[config.mk]
export PLATFORM = ihp-sg13g2
export DESIGN_NAME = ternary_vector_core
export DESIGN_NICKNAME = d
export VERILOG_FILES = /design/src/rtl/ternary_vector_core.sv
export SDC_FILE = /design/constraint.sdc
export NUM_CORES = 2
export LEC_CHECK = 0
export BUFFER_PORTS_ARGS = -buffer_cell sg13g2_buf_2
export CORE_ASPECT_RATIO = 0.5
export CORE_MARGIN = 24
export CORE_UTILIZATION = 50
export DETAILED_ROUTE_END_ITERATION = 7
export GPL_TIMING_DRIVEN = 0
export PLACE_DENSITY = 0.81
export SYNTH_ARGS = -nofsm -noshare
export SYNTH_HDL_FRONTEND = slang
export SYNTH_SLANG_ARGS = --single-unit
[constraint.sdc]
create_clock -name clk -period 2 [get_ports clk]
set_input_delay 0.2 -clock clk [delete_from_list [all_inputs] [get_ports clk]]
set_output_delay 0.2 -clock clk [all_outputs]
set_load 0.02 [all_outputs]
[src/rtl/ternary_vector_core.sv]
`default_nettype none
// ternary_vector_core -- streaming ternary DOT/SUM/NZCNT engine with a two-stage per-lane accumulate.
// Optional macro TERNARY_VC_SAT_EN selects saturating accumulators (default: wrap-around). Rev 1.0
module ternary_vector_core #(
  parameter int LANES       = 16,
  parameter int ACCUM_WIDTH = 32,
  parameter int DEPTH       = 256,
  localparam int LW         = $clog2(DEPTH + 1)
) (
  input  logic                         clk,
  input  logic                         reset,
  input  logic                         start,
  input  logic [2:0]                   op_mode,
  input  logic [LW-1:0]                len,
  input  logic                         in_valid,
  output logic                         in_ready,
  input  logic [LANES*2-1:0]           bus_weights,
  input  logic [LANES*2-1:0]           bus_inputs,
  output logic [LW-1:0]                beat_idx,
  output logic                         out_valid,
  input  logic                         out_ready,
  output logic [LANES*ACCUM_WIDTH-1:0] vector_out,
  output logic                         busy,
  output logic                         err
);

  typedef enum logic [1:0] {IDLE = 2'd0, RUN = 2'd1, DRAIN = 2'd2, DONE = 2'd3} state_t;

  localparam logic [2:0]    OP_DOT   = 3'b001;
  localparam logic [2:0]    OP_SUM   = 3'b010;
  localparam logic [2:0]    OP_NZ    = 3'b100;
  localparam logic [LW-1:0] DEPTH_LW = LW'(DEPTH);
`ifdef TERNARY_VC_SAT_EN
  localparam logic [ACCUM_WIDTH-1:0] ACC_MAX = {1'b0, {(ACCUM_WIDTH-1){1'b1}}};
  localparam logic [ACCUM_WIDTH-1:0] ACC_MIN = {1'b1, {(ACCUM_WIDTH-1){1'b0}}};
`endif

  state_t                              state_q, state_d;
  logic [2:0]                          op_q, op_d;
  logic [LW-1:0]                       remaining_q, remaining_d;
  logic [LW-1:0]                       beat_idx_q, beat_idx_d;
  logic                                err_q, err_d;
  logic [LANES-1:0][1:0]               term_q, term_d;
  logic [LANES-1:0][ACCUM_WIDTH-1:0]   acc_q, acc_d;

  logic                  legal_op;
  logic                  beat_bad;
  logic [LW-1:0]         len_clamped;
  logic [LANES-1:0][1:0] beat_term;

  function automatic logic signed [1:0] trit(input logic [1:0] c);
    case (c)
      2'b01:   trit = 2'sd1;
      2'b10:   trit = -2'sd1;
      default: trit = 2'sd0;
    endcase
  endfunction

  // Terms are always in {-1,0,+1}, so a signed 2-bit code carries them between stages.
  function automatic logic [1:0] term_of(input logic [2:0] op, input logic [1:0] wc,
                                         input logic [1:0] xc);
    logic signed [1:0] w;
    logic signed [1:0] x;
    logic signed [1:0] p;
    w = trit(wc);
    x = trit(xc);
    if (w == 2'sd0 || x == 2'sd0) p = 2'sd0;
    else if (w == x)              p = 2'sd1;
    else                          p = -2'sd1;
    case (op)
      OP_DOT:  term_of = p;
      OP_SUM:  term_of = x;
      OP_NZ:   term_of = (p != 2'sd0) ? 2'b01 : 2'b00;
      default: term_of = 2'b00;
    endcase
  endfunction

  function automatic logic [ACCUM_WIDTH-1:0] acc_add(input logic [ACCUM_WIDTH-1:0] a,
                                                     input logic [1:0] t);
`ifdef TERNARY_VC_SAT_EN
    logic [ACCUM_WIDTH:0] s;
    s = {a[ACCUM_WIDTH-1], a} + {{(ACCUM_WIDTH-1){t[1]}}, t};
    if (s[ACCUM_WIDTH] != s[ACCUM_WIDTH-1]) acc_add = s[ACCUM_WIDTH] ? ACC_MIN : ACC_MAX;
    else                                     acc_add = s[ACCUM_WIDTH-1:0];
`else
    acc_add = a + {{(ACCUM_WIDTH-2){t[1]}}, t};
`endif
  endfunction

  always_comb begin
    legal_op    = (op_mode == OP_DOT) || (op_mode == OP_SUM) || (op_mode == OP_NZ);
    len_clamped = (len > DEPTH_LW) ? DEPTH_LW : len;
    beat_bad    = 1'b0;
    for (int l = 0; l < LANES; l++) begin
      beat_term[l] = term_of(op_q, bus_weights[2*l +: 2], bus_inputs[2*l +: 2]);
      beat_bad     = beat_bad | (&bus_weights[2*l +: 2]) | (&bus_inputs[2*l +: 2]);
    end
  end

  always_comb begin
    state_d     = state_q;
    op_d        = op_q;
    remaining_d = remaining_q;
    beat_idx_d  = beat_idx_q;
    err_d       = err_q;
    term_d      = '0;
    // Stage 2 runs every cycle; idle cycles simply add a zero term.
    for (int l = 0; l < LANES; l++) acc_d[l] = acc_add(acc_q[l], term_q[l]);

    case (state_q)
      IDLE: begin
        if (start) begin
          if (legal_op) begin
            op_d        = op_mode;
            remaining_d = len_clamped;
            beat_idx_d  = '0;
            err_d       = 1'b0;
            acc_d       = '0;
            state_d     = (len_clamped == '0) ? DRAIN : RUN;
          end else begin
            err_d = 1'b1;
          end
        end
      end
      RUN: begin
        if (in_valid) begin
          term_d      = beat_term;
          beat_idx_d  = beat_idx_q + LW'(1);
          remaining_d = remaining_q - LW'(1);
          if (beat_bad) err_d = 1'b1;
          if (remaining_q == LW'(1)) state_d = DRAIN;
        end
      end
      DRAIN:   state_d = DONE;
      DONE:    if (out_ready) state_d = IDLE;
      default: state_d = IDLE;
    endcase
  end

  always_ff @(posedge clk or negedge reset) begin
    if (!reset) begin
      state_q     <= IDLE;
      op_q        <= '0;
      remaining_q <= '0;
      beat_idx_q  <= '0;
      err_q       <= 1'b0;
      term_q      <= '0;
      acc_q       <= '0;
    end else begin
      state_q     <= state_d;
      op_q        <= op_d;
      remaining_q <= remaining_d;
      beat_idx_q  <= beat_idx_d;
      err_q       <= err_d;
      term_q      <= term_d;
      acc_q       <= acc_d;
    end
  end

  assign in_ready   = (state_q == RUN);
  assign out_valid  = (state_q == DONE);
  assign busy       = (state_q != IDLE);
  assign err        = err_q;
  assign beat_idx   = beat_idx_q;
  assign vector_out = acc_q;

endmodule
`default_nettype wire

# Word level (Yosys, flattened, before mapping)
# Index checks and enable logic that the tools add are counted.
classes:
  add_sub_neg: 18
  n_lt_le_gt_ge: 1
  n_eq_ne: 96
  mux: 122
  bitwise_logic: 31
  n_reduce_logical: 106
op_table:
  columns: ["op", "count"]
  rows:
  - ["$mux 512", 3]
  - ["$add 32x32->32", 16]
  - ["$pmux 2 s2", 32]
  - ["$pmux 2 s3", 16]
  - ["$mux 2", 38]
  - ["$eq 2x2->1 const B", 34]
  - ["$eq 2x1->1 const B", 33]
  - ["$logic_not 2->1", 33]
  - ["$mux 32", 2]
  - ["$reduce_and 2->1", 32]
  - ["$mux 9", 7]
  - ["$pmux 9 s2", 2]
  - ["$reduce_bool 2->1", 18]
  - ["$eq 2x2->1", 16]
  - ["$or 1x1->1", 31]
  - ["$mux 1", 20]
  - ["$logic_or 1x1->1", 18]
  - ["$add 9x1->9 const B", 1]
  - ["$eq 9x1->1 const B", 1]
  - ["$gt 9x9->1 const B", 1]
  - ["$logic_not 9->1", 1]
  - ["$sub 9x1->9 const B", 1]
  - ["$pmux 2 s4", 1]
  - ["$reduce_and 4->1", 2]
  - ["8 further kinds", 15]
word_totals:
  reg_bits: 568
  inputBits: 81
  out_inout_bits: 525
  word_cells: 411

# Logic depth before layout (Yosys ltp)
depth:
  word_depth: 35
  mapped_depth: 12
  ltp_nobuf: 7

# Worst setup path before layout
# No wires, ideal clock.
synth_path:
  path_type: "register to register"
  startpoint: "register acc_q, in the netlist vector_out[131]"
  endpoint: "register acc_q, in the netlist vector_out[159]"
  setup_time_ns: 0.122
  arrival_ns: 1.572
  required_time_ns: 1.878
  slack_ns: 0.307
  path_stages_with_launch: 12
  path_buffers: 4
  period_less_slack_ns: 1.693
  cell_sequence: "dfrbpq_1 -> buf_8 -> and4_1 -> buf_2 -> and4_1 -> buf_8 -> nand4_1 -> buf_4 -> nor4_2 -> nand4_1 -> o21ai_1 -> mux2_1"
synth_lines:
  columns: ["item", "line_no", "rtl"]
  rows:
  - ["from (decl)", "44", "logic [LANES-1:0][ACCUM_WIDTH-1:0] acc_q, acc_d;"]
  - ["from (signal assigned)", "148", "acc_q <= '0;"]
  - ["from (signal assigned)", "156", "acc_q <= acc_d;"]

==> results list <==
* Critical-path maximum fanout: 8
- Maximum achievable frequency: 0.505 GHz
- The tree built by TritonCTS fans out to 568 sinks.
- The first global-routing pass estimated 302 mm of wire.
- On the final layout, the worst clock skew is 0.0105 ns.
* Synthesized instance count: 5379
* Register area: 27800 um^2
* Number of diodes added for antenna fixing: 0
- Measured slew at the worst slew-check pin: 0.453 ns
- Clock period minus worst slack: 1.98 ns
* Critical path start-end classification: flip-flop to flip-flop
* Synth area leaders: dfrbpq_1 (37%), nor2_1 (6.7%), xnor2_1 (6.2%)
* Result of the run: complete, but fails checks
* Cell area power density: 662 nW/um^2
- Number of distinct library cells after synthesis: 36
- After detailed routing, the average wire length per cell comes to 32.6 um.
- Overall power consumption after layout is estimated at 0.0581 W.
- Summing the areas of all compound-gate instances in the mapped netlist gives 8.75% of the synthesized area.
- In this run the clock root is driven by a buf_16.
- Cell Count, Final, Fillers Out: 6308
- By area, the combinational part of the netlist is dominated by simple AND/OR/NAND/NOR gates.
* Final Setup Violations: 0
* Number of buffer cells added on primary ports: 571
- Simple-gate portion of the synthesized area: 30.4%
- By count the netlist is led by nor2_1 (706), dfrbpq_1 (568), buf_1 (527).
- For this design the top-level I/O count stands at 606.
- DRC: 0
* Cell with the most instances after synthesis: nor2_1
- Number of detailed-route iterations in the first pass: 7
- DR iter-0 viols: 4412
- Sort of element at the start of the critical path: flip-flop
* Combined global-route utilization of all metal layers: 13.1%
- Failing checks: max-fanout violations
- Max-fanout violation count: 1
- Hold_sp: op_mode[1]
- Of the total synthesized cell area, the portion taken by XOR and XNOR cells is 10.2%.
- Fraction of layout cells with a size suffix above 1: 18.3%
- Among all flip-flop cells after synthesis, the most frequent one is dfrbpq_1.
- Entering global routing, the biggest net connects 17 pins.
- In this run, synthesis produced a sequential element count of 568.
* Clock transition at the registers of the reported paths: 0.03 ns
- HP Class: primary input to flip-flop
- The die covers 194000 um^2.
- Data arrival time of the critical path: 2.19 ns
* Final cell utilization of the core: 58.5%
- # H-tree levels: 4
* Area share of the leading cell type in the synthesized netlist: 36.6%
* Routed via count: 43200
- Slew headroom: 81.9%
* Core region area: 150000 um^2
* Area of the mapped netlist: 76100 um^2
- The multi-input combinational cells in the finished layout cover a total of 39700 um^2.
* Aggregate global routing overflow: 0
- The number of hold buffers added after CTS was 0.
* Post-synthesis to final-layout area growth: 15.3%
- Die W: 600 um
* Num CTS Buffers: 88
- Of the available clock period, the critical path in the final layout requires 98.9%.
- Wire segments on Metal3 add up to 69.8 mm in the final route.
- Total Neg Setup Slack: 0 ns
* Cell type with the largest total area after synthesis: dfrbpq_1
- Wire length on Metal2: 109 mm
- Proportion of synthesized chip area in sequential cells: 36.6%
- Fill cells in the final layout number 7872.
- CP endpoint kind: flip-flop
- Tapcell count: 0
- Clock buffer depth: 3
* Placed Cells: 6207
- Multiplexer share of the synthesized area: 2.67%
- The highest metal layer carrying signal wires in the routed design is Metal5.
- The number of antenna violations at the first check in global routing came to 1.
- The startpoint identified for the worst register-to-register timing path is vector_out[97].
- After legalization and detailed placement, the total HPWL measured 166 mm.
- In this run the core area contains 72 standard-cell rows.
* Final-report max-slew violation count: 0
- The initial utilization of the core area, before any placement, comes to 50.7%.
* Routed WL: 206 mm
- # nets final: 6382
- The die is 324 um tall.
- In this run the remaining antenna-violating nets after routing total 0.
- Summed over all nets, wire length on Metal4 after detailed routing comes to 26.0 mm.
- Hold violation count in the final report: 0
- Max_cap viols: 0
- Each instance of the synthesized netlist takes up on average 14.1 um^2.
- Final estimated routing congestion in global placement: 0.535
* Synthesized netlist net count: 5460
- Warning count from the yosys run: 1
* Required time of the critical path: 2.21 ns
- The number of global-route vias before repair came to 40300.
- In this run the worst setup path begins at vector_out[97].
- CTS tree: built
* Leakage power of the design: 4470 nW
* Clock latency at the later pin of the worst-skew pair: 0.33 ns
* Highest ir drop seen on vdd: 8.74 mV
- Dividing the detail-routed via count by the number of cells gives 6.85.
==> routing by layer <==
| layer | track usage (%) | vias to the layer above |
|---|---|---|
| Metal5 | 0 | - |
| Metal2 | 35.9 | 20200 |
| Metal3 | 15.9 | 2717 |
| Metal4 | 2.98 | 64 |
| Metal1 | - | 20200 |
==> final timing paths <==
kind | endpoint | slack (ns) | cells after the start
worst max-delay path | vector_out[121] | 0.02 | 11
worst min-delay path | op_q[1] | 0.08 | 3
worst max register to register | vector_out[121] | 0.02 | 11
worst min register to register | remaining_q[2] | 0.31 | 2
max in group asynchronous | beat_idx[8] | 0.52 | 6
min in group asynchronous | vector_out[19] | 0.50 | 3
==> area by class of cell <==
cell class                 instances  area share [%]
clock buffer                      97            5.01
multi-input combinational       3749            45.2
buffer                           891            8.81
inverter                         171            1.06
timing repair buffer             832            8.18
sequential                       568            31.7
==> critical path, cell delays in order, from the launching register on <==
cell and delay [ns]:
dfrbpq_1 0.26, buf_16 0.12, nand4_1 0.17, nor4_2 0.32, nand2b_1 0.15, nand3_1 0.09, buf_4 0.12, buf_16 0.08
buf_2 0.11, or4_1 0.24, and3_1 0.11, nor3_2 0.08
==> placed cells by master, fill, tap and decap left out, drive strengths merged <==
master,Yosys,layout
a221oi,23,23
nand3b,60,60
and2,174,174
mux2,112,112
nor3,199,199
a21o,52,52
nor2b,99,99
o21ai,199,199
or4,56,56
or2,56,56
nand2b,103,103
xnor2,326,326
a21oi,207,207
nand4,179,179
dfrbpq,568,568
nand2,242,242
nand3,187,187
xor2,211,211
or3,59,59
buf,891,1820
nor4,146,146
nor2,711,711
inv,171,171
and4,78,78
and3,94,94
a22oi,176,176
==> kinds of logic after synthesis <==
logic type	Yosys count
AO/OA/AOI/OAI	657
XOR/XNOR	537
buffers and inverters	1062
flip-flops	568
multiplexers	112
AND/OR/NAND/NOR	2443
==> power breakdown <==
part	switching (W)	internal, W
registers	0.00213	0.0217
clock network	0.00368	0.00704
logic	0.0144	0.00909
total	0.0202	0.0379
==> flip-flops by register name, indices dropped and copies added (netlist names) <==
register,flops
err,1
beat_idx,9
op_q,3
vector_out,512
state_q,2
term_q,32
remaining_q,9
==> metrics by stage <==
step	instance area [um^2]	worst slack, ns	hold WS (ns)
detailed placement	83100	-0.772	0.299
global route	87800	-0.0348	0.0510
floorplan	76100	0.307	0.272
global placement	81300	-5.42	0.291
finish	87800	0.0210	0.0811
CTS	87600	0.000709	0.0435
==> repair_timing <==
item / in CTS / in global routing
setup endpoints to repair: 299 / 297
setup buffers: 0 / 4
gates resized for setup: 18 / 31
pin swaps: 0 / 4
(Power assumes the default switching activity.)
